[src/rtl/lock_pkg.sv]
// Shared types and seven-segment glyph table for the combination lock.
package lock_pkg;

  typedef enum logic [2:0] {
    S_ENTRY, S_CHECK, S_OPEN, S_FAIL, S_LOCKOUT
  } state_e;

  // G_0..G_3 are numerically equal to the digit they show.
  typedef enum logic [3:0] {
    G_0, G_1, G_2, G_3, G_DASH, G_BLANK,
    G_O, G_P, G_E, G_N, G_F, G_A, G_I, G_L
  } glyph_e;

  // Active-low, bit0 = segment a .. bit6 = segment g.
  localparam logic [6:0] SEG_0     = 7'b1000000;
  localparam logic [6:0] SEG_1     = 7'b1111001;
  localparam logic [6:0] SEG_2     = 7'b0100100;
  localparam logic [6:0] SEG_3     = 7'b0110000;
  localparam logic [6:0] SEG_DASH  = 7'b0111111;
  localparam logic [6:0] SEG_BLANK = 7'b1111111;
  localparam logic [6:0] SEG_O     = 7'b1000000;
  localparam logic [6:0] SEG_P     = 7'b0001100;
  localparam logic [6:0] SEG_E     = 7'b0000110;
  localparam logic [6:0] SEG_N     = 7'b0101011;
  localparam logic [6:0] SEG_F     = 7'b0001110;
  localparam logic [6:0] SEG_A     = 7'b0001000;
  localparam logic [6:0] SEG_I     = 7'b1111001;
  localparam logic [6:0] SEG_L     = 7'b1000111;

  function automatic logic [6:0] glyph_seg(input glyph_e g);
    case (g)
      G_0:     glyph_seg = SEG_0;
      G_1:     glyph_seg = SEG_1;
      G_2:     glyph_seg = SEG_2;
      G_3:     glyph_seg = SEG_3;
      G_DASH:  glyph_seg = SEG_DASH;
      G_O:     glyph_seg = SEG_O;
      G_P:     glyph_seg = SEG_P;
      G_E:     glyph_seg = SEG_E;
      G_N:     glyph_seg = SEG_N;
      G_F:     glyph_seg = SEG_F;
      G_A:     glyph_seg = SEG_A;
      G_I:     glyph_seg = SEG_I;
      G_L:     glyph_seg = SEG_L;
      default: glyph_seg = SEG_BLANK;
    endcase
  endfunction

endpackage

[src/rtl/digital_lock_button_conditioner.sv]
// One push button: 2-FF synchronizer, stability debounce, rising-edge pulse.
module button_conditioner #(
  parameter logic [15:0] DEB_CYC = 16'd50000
) (
  input  logic clk,
  input  logic rst_i,
  input  logic btn_i,
  output logic level_o,
  output logic rise_o
);

  logic [1:0]  sync_q;
  logic [15:0] cnt_q, cnt_d;
  logic        deb_q, deb_d;
  logic        prev_q;

  // The counter tracks how many consecutive samples disagree with the accepted level.
  always_comb begin
    cnt_d = '0;
    deb_d = deb_q;
    if (sync_q[1] != deb_q) begin
      if (cnt_q >= DEB_CYC - 16'd1) deb_d = sync_q[1];
      else                          cnt_d = cnt_q + 16'd1;
    end
  end

  always_ff @(posedge clk) begin
    if (rst_i) begin
      sync_q <= '0;
      cnt_q  <= '0;
      deb_q  <= 1'b0;
      prev_q <= 1'b0;
    end else begin
      sync_q <= {sync_q[0], btn_i};
      cnt_q  <= cnt_d;
      deb_q  <= deb_d;
      prev_q <= deb_q;
    end
  end

  assign level_o = deb_q;
  assign rise_o  = deb_q & ~prev_q;

endmodule

[src/rtl/digital_lock_top.sv]
// 4-button combination lock: entry FSM, fail/lockout timers, LED and 7-seg display.
module digital_lock_top
  import lock_pkg::*;
#(
  parameter logic [7:0]  CODE        = 8'b00_01_10_11,
  parameter logic [15:0] DEB_CYC     = 16'd50000,
  parameter int          SCAN_DIV    = 16,
  parameter logic [23:0] FAIL_CYC    = 24'd5000000,
  parameter int          MAX_TRIES   = 3,
  parameter logic [27:0] LOCKOUT_CYC = 28'd100000000
) (
  input  logic       clk,
  input  logic       rst_n,
  input  logic [3:0] button,
  output logic [6:0] ssd,
  output logic [3:0] led,
  output logic [3:0] dig
);

  localparam logic [7:0] MAX_T = 8'(MAX_TRIES);

  logic [3:0] lvl, rise;

  for (genvar i = 0; i < 4; i++) begin : g_btn
    button_conditioner #(.DEB_CYC(DEB_CYC)) u_cond (
      .clk     (clk),
      .rst_i   (rst_n),
      .btn_i   (button[i]),
      .level_o (lvl[i]),
      .rise_o  (rise[i])
    );
  end

  // Only a lone button going down counts; chords and partial releases are ignored.
  logic       press;
  logic [1:0] press_digit;
  assign press = (rise != 4'b0000) && (rise == lvl) && $onehot(lvl);

  always_comb begin
    press_digit = 2'd0;
    case (rise)
      4'b0010: press_digit = 2'd1;
      4'b0100: press_digit = 2'd2;
      4'b1000: press_digit = 2'd3;
      default: press_digit = 2'd0;
    endcase
  end

  state_e              state_q, state_d;
  logic [2:0]          idx_q, idx_d;
  logic [7:0]          ent_q, ent_d;
  logic [7:0]          fails_q, fails_d, fails_inc;
  logic [27:0]         tmr_q, tmr_d;
  logic [SCAN_DIV-1:0] scan_q;

  assign fails_inc = fails_q + 8'd1;

  always_comb begin
    state_d = state_q;
    idx_d   = idx_q;
    ent_d   = ent_q;
    fails_d = fails_q;
    tmr_d   = tmr_q;
    case (state_q)
      S_ENTRY: if (press) begin
        case (idx_q[1:0])
          2'd0:    ent_d[7:6] = press_digit;
          2'd1:    ent_d[5:4] = press_digit;
          2'd2:    ent_d[3:2] = press_digit;
          default: ent_d[1:0] = press_digit;
        endcase
        idx_d = idx_q + 3'd1;
        if (idx_q == 3'd3) state_d = S_CHECK;
      end
      S_CHECK: begin
        tmr_d = '0;
        if (ent_q == CODE) begin
          state_d = S_OPEN;
          fails_d = '0;
        end else begin
          fails_d = fails_inc;
          state_d = (fails_inc >= MAX_T) ? S_LOCKOUT : S_FAIL;
        end
      end
      S_OPEN: if (press) begin
        state_d = S_ENTRY;
        idx_d   = '0;
      end
      S_FAIL: begin
        if (tmr_q == {4'd0, FAIL_CYC} - 28'd1) begin
          state_d = S_ENTRY;
          idx_d   = '0;
        end else tmr_d = tmr_q + 28'd1;
      end
      S_LOCKOUT: begin
        if (tmr_q == LOCKOUT_CYC - 28'd1) begin
          state_d = S_ENTRY;
          idx_d   = '0;
          fails_d = '0;
        end else tmr_d = tmr_q + 28'd1;
      end
      default: state_d = S_ENTRY;
    endcase
  end

  always_ff @(posedge clk) begin
    if (rst_n) begin
      state_q <= S_ENTRY;
      idx_q   <= '0;
      ent_q   <= '0;
      fails_q <= '0;
      tmr_q   <= '0;
      scan_q  <= '0;
    end else begin
      state_q <= state_d;
      idx_q   <= idx_d;
      ent_q   <= ent_d;
      fails_q <= fails_d;
      tmr_q   <= tmr_d;
      scan_q  <= scan_q + SCAN_DIV'(1);
    end
  end

  always_comb begin
    case (state_q)
      S_OPEN:    led = 4'b0010;
      S_FAIL:    led = 4'b0100;
      S_LOCKOUT: led = 4'b1000;
      default:   led = 4'b0001;
    endcase
  end

  logic [1:0] scan, slot, slot_dig;
  glyph_e     g;
  assign scan = scan_q[SCAN_DIV-1 -: 2];
  assign slot = 2'd3 - scan;
  assign dig  = ~(4'b0001 << scan);

  always_comb begin
    case (slot)
      2'd0:    slot_dig = ent_q[7:6];
      2'd1:    slot_dig = ent_q[5:4];
      2'd2:    slot_dig = ent_q[3:2];
      default: slot_dig = ent_q[1:0];
    endcase
  end

  // Leftmost position shows slot 0 (first digit entered).
  always_comb begin
    g = G_DASH;
    case (state_q)
      S_OPEN: case (scan)
        2'd3:    g = G_O;
        2'd2:    g = G_P;
        2'd1:    g = G_E;
        default: g = G_N;
      endcase
      S_FAIL: case (scan)
        2'd3:    g = G_F;
        2'd2:    g = G_A;
        2'd1:    g = G_I;
        default: g = G_L;
      endcase
      S_LOCKOUT: g = G_BLANK;
      default: if ({1'b0, slot} < idx_q) g = glyph_e'({2'b00, slot_dig});
    endcase
  end

  assign ssd = glyph_seg(g);

endmodule

[config.mk]
export PLATFORM = asap7
export DESIGN_NAME = digital_lock_top
export DESIGN_NICKNAME = d
export VERILOG_FILES = /design/src/rtl/lock_pkg.sv /design/src/rtl/digital_lock_button_conditioner.sv /design/src/rtl/digital_lock_top.sv
export SDC_FILE = /design/constraint.sdc
export NUM_CORES = 1
export LEC_CHECK = 0
export ABC_AREA = 1
export BUFFER_PORTS_ARGS = -buffer_cell BUFx2_ASAP7_75t_R
export CAP_MARGIN = 5
export CORE_UTILIZATION = 50
export CORNER = TC
export CTS_BUF_LIST = BUFx2_ASAP7_75t_R
export DETAILED_ROUTE_END_ITERATION = 12
export PLACE_DENSITY = 0.78
export SKIP_CTS_REPAIR_TIMING = 1
export SYNTH_ARGS = -nofsm -noshare
export SYNTH_HDL_FRONTEND = slang
export SYNTH_HIERARCHICAL = 1
export SYNTH_MINIMUM_KEEP_SIZE = 0
export SYNTH_SLANG_ARGS = --single-unit
[constraint.sdc]
# times in ps, capacitances in fF
create_clock -name clk -period 350 [get_ports clk]
set_input_delay 17.5 -clock clk [delete_from_list [all_inputs] [get_ports clk]]
set_output_delay 17.5 -clock clk [all_outputs]
set_load 1 [all_outputs]
* After elaboration in Yosys (flattened, before gate mapping) *
Memories as Yosys holds them, arrays and structs flattened.
Index checks and enable logic that the tools add are counted.

word-level totals
  memories = 1
  input port bits = 6
  register bits = 146
  bits in read-only memories = 112

operators by class
  bitwise logic cells = 14
  shift operators = 1
  magnitude comparators = 6
  reductions and logical operators = 26
  equality and inequality tests = 31
  add/sub/neg operators = 12
  muxes and demuxes = 23

memory list
  memory            words  bits a word  rd ports  clocked after memory_dff  write ports  line            text
  (name not given)  16     7            1         0                         0            lock_pkg.sv:31  case (g)

operators by type and width
  operator               count
  $pmux 28 s3            1
  $add 16x1->16 const B  5
  $ge 16x16->1 const B   4
  $mux 28                2
  $pmux 4 s3             3
  $add 28x1->28 const B  1
  $eq 28x23->1 const B   1
  $eq 28x27->1 const B   1
  $mux 3                 9
  $mux 8                 2
  $pmux 8 s2             1
  $pmux 3 s5             1
  $reduce_and 3->1       5
  $reduce_or 3->1        5
  $ne 2x2->1 const B     7
  $pmux 2 s3             2
  $pmux 3 s4             1
  $reduce_and 2->1       5
  $reduce_and 5->1       2
  $eq 3x2->1 const B     3
  $not 1->1              9
  $pmux 3 s3             1
  $add 8x1->8 const B    1
  $eq 2x2->1 const B     4
  24 further kinds       37

* Logic depth before layout (Yosys ltp) *
Gate-level depths: netlist of the first run.

  word-level depth = 7
  mapped depth = 12
  gate-level depth less buffers = 12

* Hierarchy *
The synthesis of the first run kept the hierarchy.

modules (own cells, without submodules)
  module              cells an instance  times used  area an instance (µm²)
  digital_lock_top    603                1           68.890
  button_conditioner  108                4           14.580

* Worst setup path before layout of the first run *
Ideal clock, no wire load.

  path kind = reg-to-reg
  from = reg g_btn[1].u_cond.deb_q
  to = reg ent_q[0]
  setup slack = 10.3 ps
  clock period less this slack = 339.7 ps
  cell stages (with the launch flop) = 11
  required time = 328.5 ps
  arrival time = 318.2 ps
  buffers on the path = 0
  cells stage by stage = DFFHQNx1 -> INVx1 -> AND2x2 -> INVx1 -> OA21x2 -> NOR3x1 -> NAND3x1 -> NOR2x1 -> INVx1 -> OR3x1 -> AOI21x1

on the way
  cells in the longest elaborated chain, start to end = 5
  elaborated cells between the ends (all ways) = 13
  those cells by class = add/sub: 2; eq/ne: 5; mux: 1; bitwise: 1; reduce/logical: 4

ends and longest elaborated chain
  element                                          line                                   text
  start, declared                                  digital_lock_button_conditioner.sv:14  logic deb_q, deb_d;
  start signal, assigned                           digital_lock_button_conditioner.sv:31  deb_q <= 1'b0;
  start signal, assigned                           digital_lock_button_conditioner.sv:36  deb_q <= deb_d;
  $and 1x1->1 *                                    digital_lock_button_conditioner.sv:42  assign rise_o = deb_q & ~prev_q;
  named net rise[1]                                digital_lock_top.sv:22                 logic [3:0] lvl, rise;
  $eq 4x4->1 or $reduce_bool 4->1 (tied branches)  digital_lock_top.sv:37                 assign press = (rise != 4'b0000) && (rise == lvl) && $onehot(lvl);
  $logic_and 1x1->1 (2 in a row)                   digital_lock_top.sv:37
  $reduce_and 3->1 (no source line)                -
  end signal, assigned                             digital_lock_top.sv:117                ent_q <= ent_d;
  end, declared                                    digital_lock_top.sv:51                 logic [7:0] ent_q, ent_d;

The timed path passes the listed nets; every way through them passes the cells marked *.
A chain may end at the register's enable or synchronous reset.

* Worst setup path in the final report of the first run *
  from = reg scan_q[14]
  to = out ssd[3]

on the way
  cells in the longest elaborated chain, start to end = 6
  elaborated cells between the ends (all ways) = 14
  those cells by class = add/sub: 1; order compare: 1; eq/ne: 5; mux: 5; reduce/logical: 1; memory: 1

ends and longest elaborated chain
  element                             line                     text
  start, declared                     digital_lock_top.sv:54   logic [SCAN_DIV-1:0] scan_q;
  start signal, assigned              digital_lock_top.sv:120  scan_q <= scan_q + SCAN_DIV'(1);
  $sub 2x2->2                         digital_lock_top.sv:136  assign slot = 2'd3 - scan;
  $eq 2x2->1 (tied with other cells)  digital_lock_top.sv:140  case (slot)
  $pmux 2 s3                          digital_lock_top.sv:140
  $mux 3                              digital_lock_top.sv:165  default: if ({1'b0, slot} < idx_q) g = glyph_e'({2'b00, slot_dig});
  $pmux 4 s3 *                        digital_lock_top.sv:151  case (state_q)
  $mem_v2 16x7 *                      -
  end, declared                       digital_lock_top.sv:15   output logic [6:0] ssd,

Every way passes the cells marked *; elsewhere a longest branch is shown, timed or not.

==> results of run 1 <==
==> where the power goes <==
group / leakage [uW] / internal, uW / total [uW] / switching (uW)
Combinational: 0.0947 / 131 / 313 / 182
Sequential: 0.0321 / 507 / 519 / 12.3
Clock: 0.00244 / 67.0 / 259 / 192
==> metrics by stage <==
stage | hold WS (ps) | power [uW]
3_5_place_dp | 41.61 | 819.3
6_report | 8.972 | 1091
4_1_cts | -60.05 | 1060
3_3_place_gp | 41.40 | 818.3
2_1_floorplan | 13.00 | 783.0
5_1_grt | 2.569 | 1127
==> layer usage <==
metal	up-vias	share of wire (%)	global-route usage (%)
M7	-	0	0
M6	0	0	0
M5	0	0.86	1.166
M4	15	5.9	2.183
M3	233	50	14.42
M2	4331	43	16.64
M1	3445	-	-
==> layout make-up <==
cell class	instances	area [um2]	area share, %
flip-flops and latches	146	42.60	30.85
inverters	140	6.284	4.550
clock inverters	14	1.137	0.8235
repair buffers	88	7.450	5.395
multi-input cells	725	76.01	55.04
well taps	116	3.383	2.449
clock buffers	17	1.239	0.8974
==> worst paths after layout <==
path	depth (start not counted)	from	end	slack (ps)
hold reg to reg	1	g_btn[2].u_cond/sync_q[0]$_SDFF_PP0_	g_btn[2].u_cond/sync_q[1]$_SDFF_PP0_	42
setup / recovery	9	scan_q[14]$_SDFF_PP0_	ssd[3]	-51
setup reg to reg	12	tmr_q[11]$_SDFFE_PP0P_	tmr_q[2]$_SDFFE_PP0P_	10
hold / removal	5	rst_n	g_btn[0].u_cond/prev_q$_SDFF_PP0_	9
==> worst max-delay path: stages, from the launching register on <==
cell and delay, ps:
DFFHQNx2 79, INVx1 32, OR3x1 22, AND4x2 37, OAI21x1 26, NAND2x2 28
AND2x2 25, AND2x2 22, NOR2x2 10, BUFx3 18
==> placed cells by master, fill, tap and decap left out, types with 2 or more instances in the layout <==
cell type	instances
AND2x2	35
AND3x1	49
AND3x4	2
AND4x1	2
AO21x1	46
AOI21x1	81
BUFx2	56
BUFx3	43
BUFx6f	5
DFFHQNx1	144
DFFHQNx2	2
INVx1	131
INVx2	10
INVx3	7
INVx4	2
INVx5	3
NAND2x1	123
NAND2x2	17
NAND3x1	23
NOR2x1	160
NOR2x2	13
NOR3x1	16
NOR3x2	2
OA21x2	24
OAI21x1	29
OR2x2	9
OR3x1	37
OR4x1	5
XNOR2x2	12
XOR2x2	36
==> flip-flops by register name (all words and copies together), names as in the netlist <==
signal / cells
tmr_q: 28
idx_q: 3
fails_q: 8
g_btn.u_cond/level_o: 4
state_q: 3
ent_q: 8
g_btn.u_cond/prev_q: 4
g_btn.u_cond/cnt_q: 64
g_btn.u_cond/sync_q: 8
scan_q: 16
==> cells by family (layout without fill, tap and decap cells) <==
group / after synthesis / in the layout / share of synthesized area (%)
flip-flops: 146 / 146 / 33.47
buffers and inverters: 164 / 259 / 7.266
AND/OR/NAND/NOR: 494 / 494 / 37.72
AO/OA/AOI/OAI: 183 / 183 / 15.50
XOR/XNOR: 48 / 48 / 6.052
==> impl_results.md, run 1 <==
- Sink Count: around 150
- Syn_nets: approximately 1000
- Cell accounting for the most synthesized area: DFFHQNx1
- Largest net degree at the start of global routing: 19
- Worst path arrival time: around 380 ps
- Total Neg Setup Slack: -298.3 ps
- Worst-path clk slew: 43 ps
- M3 routed WL: about 930 um
- Setup violators final: 7
- Post-DP Area: 130.9 um2
- Sequential-to-total area share from yosys stat: 33.47%
- Rows: 58
- Area share of the largest cell type after synthesis: 33.47%
- RSZ-0062 raised after global routing: yes
- Congestion Overflow GR: 0
- Design area: roughly 140 um2
- Final core utilization: between 50% and 60%
- DR iter-0 viols: roughly 130
- Die outline width: between 15 and 20 um
- Initial Util: 51.17%
- Hold Crit Class: in -> reg
- GRT Total Usage: between 7 and 8%
- Mapped Area: approximately 130 um2
- Endpoint class of the critical path: output pin
- Failing checks: setup timing
- IO buf count: 20
- Pre-Repair DR Iteration Count: 3
- Top post-synthesis cells by count: 162 x NOR2x1, 146 x DFFHQNx1, 135 x INVx1, 125 x NAND2x1, 81 x AOI21x1
- DIE HEIGHT: roughly 18 um
- M2 WL: ~800 um
- # nets final: between 1000 and 1500
- Synthesis-to-layout area growth: 8.562%
- Synth cell types: 31
- Headroom to the max-slew limit: ~59%
- Final hold vios: 0
- Post-route DRC: 0
- Root Driver: BUFx2
- Clock buffer count from CTS: 17
- Period utilisation layout: 114.6%
- Pwr dens: 7899 nW/um2
- Clock Latency Late Sink: 85 ps
- M4 WL post-DR: 109 um
- Die ar.: about 320 um2
- H-tree levels: 4
- Synth async-reset ratio: 0%
- CP Class: reg -> out
- Req. time, crit path: about 330 ps
- Top_reg_cell synth: DFFHQNx1
- IR drop worst, VDD: just over 0.004 V
- # diodes: 0
- Post-Route WL: 1862 um
- Syn Inst Count: approximately 1000
- Core area: approximately 250 um2
- Max-cap violation count: 0
- Critical Path Fanout Max: 5
- Worst clock skew: approximately 8.5 ps
- First-pass GRT wire length: ~3100 um
- Drt wl/cell: about 1.5 um
- Area contributors post-synth: DFFHQNx1 33%, NOR2x1 11%, NAND2x1 8.6%
- Fill cells: 1220
- Minimum clock period: 401.0 ps
- Worst slew pin tran: 131.3 ps
- Pins Over Slew Limit: 0
- Placed Instances: approximately 1200
- Status: finished with violations
- Post-route antenna net violation count: 0
- Synthesized flop and latch total: about 150
- Routability-driven placement congestion ratio: approximately 0.56
- Mapped Avg Cell Area: around 0.12 um2
- Post-placement setup slack: 7.243 ps
- DP Wirelength: between 1000 and 1500 um
- CTS tree: built
- Static leakage: 0.1293 uW
- Vias in the first global route: 7543
- Crit start category: flop
- Fraction of layout cells with a size suffix above 1: between 20 and 25%
- Most frequent cell after synthesis: NOR2x1
- Fmax: 2494 MHz
- Vias/cell: roughly 6.4
- Via count: approximately 8000
- Final WS setup: -51.03 ps
- Max Buffers Root-to-Sink: 2
- I/O pin count: 21
- Final Non-Filler Cells: ~1200
- Warnings, synthesis: 36
Power figures use the tool's default switching activity.
==> run 2, diff against run 1 <==
CORE_UTILIZATION = 55   (was 50)
PLACE_DENSITY = 0.83   (was 0.78)
==> impl_results.md, run 2 (synthesized netlist as in run 1, its figures left out) <==
- Die ar.: 296.1 um2 (-8.1%)
- Combinational power share: 28.9% (+0.2 points)
- Worst clock skew: 8.697 ps (+0.2399 ps)
- Post-route antenna net violation count: 0 (unchanged)
- Pwr dens: 7920 nW/um2 (+0.27%)
- Die outline width: 17.21 um (-4.1%)
- Fill cells: 1168 (-4.3%)
- Design area: 138.4 um2 (+0.24%)
- IR drop worst, VDD: 0.003307 V (-19%)
- Fmax: 2513 MHz (+0.79%)
- Largest registers: g_btn.u_cond/cnt_q (64), tmr_q (28), scan_q (16)
- # diodes: 0 (unchanged)
- DR iter-0 viols: 144 (+9.1%)
- GRT Total Usage: 7.621% (+0.53 points)
- Worst slew pin tran: 130.4 ps (-0.8231 ps)
- Drt wl/cell: 1.470 um (-1.6%)
- Clock buffer count from CTS: 17 (unchanged)
- Flop2flop setup slack: 15 ps (+5 ps)
- Fraction of layout cells with a size suffix above 1: 25.55% (+0.59 points)
- Worst-path clk slew: 41 ps (-2 ps)
- RSZ-0062 raised after global routing: yes
- Vias in the first global route: 7388 (-2.1%)
- Sw Share: 35.10% (-0.30 points)
- Pins Over Slew Limit: 0 (unchanged)
- Most frequent cells in the layout: 161 x NOR2x1, 144 x DFFHQNx1, 128 x INVx1, 124 x NAND2x1, 81 x AOI21x1
- Critical Path Fanout Max: 6 (+1)
- Pint: 711.4 uW (+0.97%)
- Hold Crit Class: in -> reg
- Pwr Total: 1096 uW (+0.51%)
- Worst path arrival time: 380 ps (-3 ps)
- Setup violators final: 7 (unchanged)
- Worst R2R Start: tmr_q[0]$_SDFFE_PP0P_
- Worst path cell trace: INVx2 > AO21x1 > AO21x2 > NAND2x2 > OAI21x1 > BUFx3 > NAND2x2 > NAND2x1 > NOR2x1 > NOR2x2 > BUFx3
- Sink Count: 146 (unchanged)
- CP Class: reg -> out
- # nets final: 1128 (+0.36%)
- Final core utilization: 60.34% (+4.8 points)
- Final Non-Filler Cells: 1247 (+0.080%)
- Post-DP Area: 130.7 um2 (-0.22%)
- Crit start category: flop
- Post-Route WL: 1833 um (-1.6%)
- Minimum clock period: 397.9 ps (-3.152 ps)
- Req. time, crit path: 333 ps (about the same)
- H-tree levels: 4 (unchanged)
- Worst path slowest cell: DFFHQNx1
- Post-placement setup slack: 7.958 ps (+0.7142 ps)
- R2R cell count: 10 (-2)
- Largest stage delay on the critical path: 68 ps (-11 ps)
- Failing checks: setup timing
- Vias/cell: 6.419 (-0.32%)
- Routability-driven placement congestion ratio: 0.5753 (+2.9%)
- Max Buffers Root-to-Sink: 2 (unchanged)
- DP Wirelength: 1361 um (-1.7%)
- Root Driver: BUFx2
- Period utilisation layout: 113.7% (-0.90 points)
- Largest net degree at the start of global routing: 30 (+11)
- CTS tree: built
- End of the worst hold path: g_btn[0].u_cond/sync_q[0]$_SDFF_PP0_
- Leading cell type in the layout, fill and taps excluded: NOR2x1
- Hold Path Cell Cnt: 6 (+1)
- Rows: 56 (-3.4%)
- Clock Latency Late Sink: 87 ps (+2 ps)
- Max reg flops: 64 (unchanged)
- FF-to-FF End: tmr_q[24]$_SDFFE_PP0P_
- Core area: 229.4 um2 (-7.7%)
- Biggest register: g_btn.u_cond/cnt_q
- First-pass GRT wire length: 3112 um (-0.77%)
- Static leakage: 0.1300 uW (+0.58%)
- Critical path buffer and inverter count: 3 (+1)
- I/O pin count: 21 (unchanged)
- Synthesis-to-layout area growth: 8.826%
- Final WS setup: -47.88 ps (+3.152 ps)
- Placed Instances: 1163 (-0.51%)
- Flop pwr share: 47.2% (-0.4 points)
- Congestion Overflow GR: 0 (unchanged)
- Final hold vios: 0 (unchanged)
- Headroom to the max-slew limit: 59.24% (+0.26 points)
- Via count: 8005 (-0.24%)
- Status: finished with violations
- Clock power frac: 23.9% (+0.2 points)
- Pre-Repair DR Iteration Count: 4 (+1)
- DIE HEIGHT: 17.21 um (-4.1%)
- Net Switching: 384.8 uW (-0.33%)
- Max-cap violation count: 0 (unchanged)
- Hold_sp: button[0]
- IO buf count: 20 (unchanged)
- Endpoint class of the critical path: output pin
- Post-route DRC: 0 (unchanged)
- Initial Util: 55.45% (+4.3 points)
- Critical path's top delay family: compound AO/OA/AOI/OAI gates
## run 2: changes by cell type in the layout (fill, tap and decap cells not counted), sizes merged
cell	change
BUF	+6
INV	-1
## run 2: worst reg2reg max path: cells and delay by family, from the launching register on
| family | cells | stage delay (ps) |
|---|---|---|
| DFF | 1 | 77 |
| and+or+nand+nor | 10 | 243 |
## run 2: metrics by stage
| stage | setup TNS (ps) | hold slack (ps) |
|---|---|---|
| 2_1_floorplan | 0 | 13.00 |
| 3_3_place_gp | 0 | 41.38 |
| 3_5_place_dp | 0 | 41.56 |
| 4_1_cts | -523.5 | -60.04 |
| 5_1_grt | -413.3 | 0.6792 |
| 6_report | -265.4 | 11.05 |
## run 2: power by group through the flow
stage | logic [uW] | registers (uW) | clock network [uW]
6_report | 317 | 517 | 262
5_1_grt | 335 | 518 | 282
4_1_cts | 283 | 517 | 266
3_5_place_dp | 282 | 541 | 0
3_3_place_gp | 280 | 540 | 0
2_1_floorplan | 243 | 540 | 0
## run 2: how the worst max path moves through the flow
stage | from | end | slack (ps) | depth (start not counted)
floorplan | g_btn[1].u_cond/level_o$_SDFFE_PP0P_ | ent_q[0]$_SDFFE_PP0P_ | 10 | 10
global placement | state_q[2]$_SDFFE_PP0P_ | ssd[3] | 13 | 10
detailed placement | state_q[2]$_SDFFE_PP0P_ | ssd[3] | 8 | 10
CTS | state_q[2]$_SDFFE_PP0P_ | ssd[3] | -92 | 10
global route | scan_q[15]$_SDFF_PP0_ | ssd[3] | -69 | 11
finish | scan_q[15]$_SDFF_PP0_ | ssd[3] | -48 | 11
## run 2: layer usage
metal	part of all wire, %	routed length [um]	vias up	GRT usage (%)
M1	-	-	3452	-
M2	41	759	4289	17.77
M3	51	937	244	15.55
M4	6.4	117	20	2.536
M5	0.98	18	0	1.190
M6	0	0	0	0
M7	0	0	-	0
## run 2: layout make-up
type / instances / area [um2] / area share [%]
repair buffers: 92 / 7.684 / 5.550
clock inverters: 13 / 1.079 / 0.7794
multi-input cells: 725 / 76.05 / 54.93
flip-flops and latches: 146 / 42.60 / 30.77
inverters: 140 / 6.371 / 4.602
clock buffers: 19 / 1.385 / 1.001
well taps: 112 / 3.266 / 2.359
==> run 3, diff against run 2 <==
PLACE_DENSITY = 0.84   (was 0.83)
SYNTH_HIERARCHICAL = default   (was 1)
SYNTH_MINIMUM_KEEP_SIZE = default   (was 0)
TNS_END_PERCENT = 5   (was default)
==> impl_results.md, run 3 <==
- Synthesized flop and latch total: 146 (unchanged)
- Status: finished with violations
- Max reg flops: 64 (unchanged)
- DP Wirelength: 1313 um (-3.5%)
- Most frequent cells in the layout: 143 x DFFHQNx1, 127 x INVx1, 123 x NOR2x1, 100 x NAND2x1, 74 x AOI21x1
- RSZ-0062 raised after global routing: yes
- Req. time, crit path: 333 ps (about the same)
- H-tree levels: 4 (unchanged)
- Endpoint class of the critical path: output pin
- Post-DP Area: 125.7 um2 (-3.8%)
- # diodes: 0 (unchanged)
- Top_reg_cell synth: DFFHQNx1
- Area share of the largest cell type after synthesis: 34.94% (+1.5 points)
- Max Buffers Root-to-Sink: 2 (unchanged)
- Via count: 7764 (-3.0%)
- Worst-path clk slew: 47 ps (+6 ps)
- Critical path startpoint: scan_q[15]$_SDFF_PP0_
- DR iter-0 viols: 69 (-52%)
- Post-placement setup slack: 11.86 ps (+3.900 ps)
- Largest registers: g_btn.u_cond.cnt_q (64), tmr_q (28), scan_q (16)
- Minimum clock period: 403.6 ps (+5.762 ps)
- Pins Over Slew Limit: 0 (unchanged)
- Headroom to the max-slew limit: 54.65% (-4.6 points)
- # nets final: 1061 (-5.9%)
- Cell accounting for the most synthesized area: DFFHQNx1
- Sequential-to-total area share from yosys stat: 34.94% (+1.5 points)
- Post-route DRC: 0 (unchanged)
- M4 WL post-DR: 116 um (-0.85%)
- FF-to-FF End: tmr_q[4]$_SDFFE_PP0P_
- Area contributors post-synth: DFFHQNx1 35%, NOR2x1 9.0%, NAND2x1 7.4%
- Vias in the first global route: 7254 (-1.8%)
- Design area: 132.0 um2 (-4.6%)
- Worst slew pin tran: 145.1 ps (+14.67 ps)
- Synth cell types: 41 (+32%)
- Syn_nets: 994 (-4.5%)
- Mapped Avg Cell Area: 0.1233 um2 (+0.35%)
- Clock buffer count from CTS: 17 (unchanged)
- Fmax: 2477 MHz (-1.4%)
- Hold Path Cell Cnt: 6 (unchanged)
- GRT Total Usage: 7.855% (+0.23 points)
- Period utilisation layout: 115.3% (+1.6 points)
- I/O pin count: 21 (unchanged)
- Syn Inst Count: 988 (-4.5%)
- Critical Path Fanout Max: 7 (+1)
- Failing checks: setup timing
- Die outline width: 16.88 um (-1.9%)
- Die ar.: 285.1 um2 (-3.7%)
- Final WS setup: -53.64 ps (-5.762 ps)
- Worst path arrival time: 386 ps (+6 ps)
- M3 routed WL: 896 um (-4.4%)
- Setup violators final: 7 (unchanged)
- Synthesis-to-layout area growth: 8.327%
- Placed Instances: 1114 (-4.2%)
- Most frequent cell after synthesis: DFFHQNx1
- Max-cap violation count: 0 (unchanged)
- Synth async-reset ratio: 0% (unchanged)
- Drt wl/cell: 1.510 um (+2.7%)
- Warnings, synthesis: 1 (-97%)
- M2 WL: 731 um (-3.7%)
- Post-Route WL: 1776 um (-3.1%)
- Final Non-Filler Cells: 1176 (-5.7%)
- CP Class: reg -> out
- Core area: 216.5 um2 (-5.6%)
- IR drop worst, VDD: 0.002467 V (-25%)
- R2R cell count: 11 (+1)
- Clock Latency Late Sink: 87 ps (about the same)
- Hold_sp: rst_n
- Mapped Area: 121.9 um2 (-4.2%)
- DIE HEIGHT: 16.88 um (-1.9%)
- CTS tree: built
- Worst clock skew: 8.626 ps (-0.07137 ps)
- Pre-Repair DR Iteration Count: 4 (unchanged)
- Storage cell area: 42.62 um2 (about the same)
- Flop2flop setup slack: 11 ps (-3 ps)
- Initial Util: 56.28% (+0.84 points)
- Top post-synthesis cells by count: 146 x DFFHQNx1, 131 x INVx1, 125 x NOR2x1, 103 x NAND2x1, 74 x AOI21x1
- Congestion Overflow GR: 0 (unchanged)
- Final hold vios: 0 (unchanged)
- Vias/cell: 6.602 (+2.8%)
- Largest net degree at the start of global routing: 34 (+13%)
- Biggest register: g_btn.u_cond.cnt_q
- Fraction of layout cells with a size suffix above 1: 26.03% (+0.48 points)
- Post-route antenna net violation count: 0 (unchanged)
- End of the worst hold path: g_btn[1].u_cond.cnt_q[6]$_SDFF_PP0_
- Worst R2R Start: tmr_q[22]$_SDFFE_PP0P_
- Fill cells: 1058 (-9.4%)
- IO buf count: 20 (unchanged)
- Pwr dens: 6053 nW/um2 (-24%)
- Rows: 54 (-3.6%)
- Routability-driven placement congestion ratio: 0.5641 (-1.9%)
- Hold Crit Class: in -> reg
- Sink Count: 146 (unchanged)
- Pwr Total: 799.0 uW (-27%)
- Crit start category: flop
- Root Driver: BUFx2
- First-pass GRT wire length: 3061 um (-1.6%)
- Multi-input logic area: 70.04 um2 (-7.9%)
- Final core utilization: 60.97% (+0.63 points)
- Static leakage: 0.1245 uW (-4.3%)
- Leading cell type in the layout, fill and taps excluded: DFFHQNx1
-- run 3: cells by family after synthesis --
group,share of synthesized area [%]
and+or+nand+nor,37.47
AOI/OAI and AO/OA,17.77
DFF,34.94
buffers and inverters,7.849
xor gates and xnor gates,1.974
-- run 3: worst max path at each step --
| stage | end | slack (ps) | cells after the start |
|---|---|---|---|
| 2_1_floorplan | tmr_q[9]$_SDFFE_PP0P_ | 47 | 10 |
| 3_3_place_gp | tmr_q[4]$_SDFFE_PP0P_ | 19 | 11 |
| 3_5_place_dp | tmr_q[11]$_SDFFE_PP0P_ | 12 | 11 |
| 4_1_cts | ssd[2] | -78 | 9 |
| 5_1_grt | ssd[3] | -74 | 10 |
| 6_report | ssd[2] | -54 | 9 |
-- run 3: where the power goes --
part / total (uW) / switching [uW] / internal, uW
clock: 284 / 208 / 75.9
sequential: 493 / 2.09 / 491
combinational: 22.4 / 13.1 / 9.15
total: 799 / 223 / 576
-- run 3: through the flow --
| stage | TNS (ps) | hold slack (ps) |
|---|---|---|
| 2_1_floorplan | 0 | 24.54 |
| 3_3_place_gp | 0 | 42.59 |
| 3_5_place_dp | 0 | 42.76 |
| 4_1_cts | -458.2 | -59.76 |
| 5_1_grt | -469.5 | 2.849 |
| 6_report | -323.5 | 9.262 |
-- run 3: final cells by class --
type / count / share of cell area, %
clock buffers: 17 / 0.9388
well taps: 108 / 2.386
repair buffers: 74 / 4.639
multi-input cells: 671 / 53.06
flip-flops and latches: 146 / 32.28
inverters: 145 / 5.048
clock inverters: 15 / 1.646
-- run 3: routing by layer --
metal  vias up  global-route usage, %  part of all wire (%)
M7           -                      0                     0
M6           0                      0                     0
M5           0                  2.043                   1.7
M4          29                  1.739                   6.5
M3         271                  16.22                    50
M2        4143                  18.15                    41
M1        3321                      -                     -
-- run 3: worst max-delay path, stage by stage (launching register included) --
cell and delay [ps]:
DFFHQNx1 73, BUFx6f 30, NOR2x2 13, AND2x2 24, OR4x1 36, AOI21x1 32, AND2x4 29, NOR2x1 11
XOR2x2 33, BUFx3 16
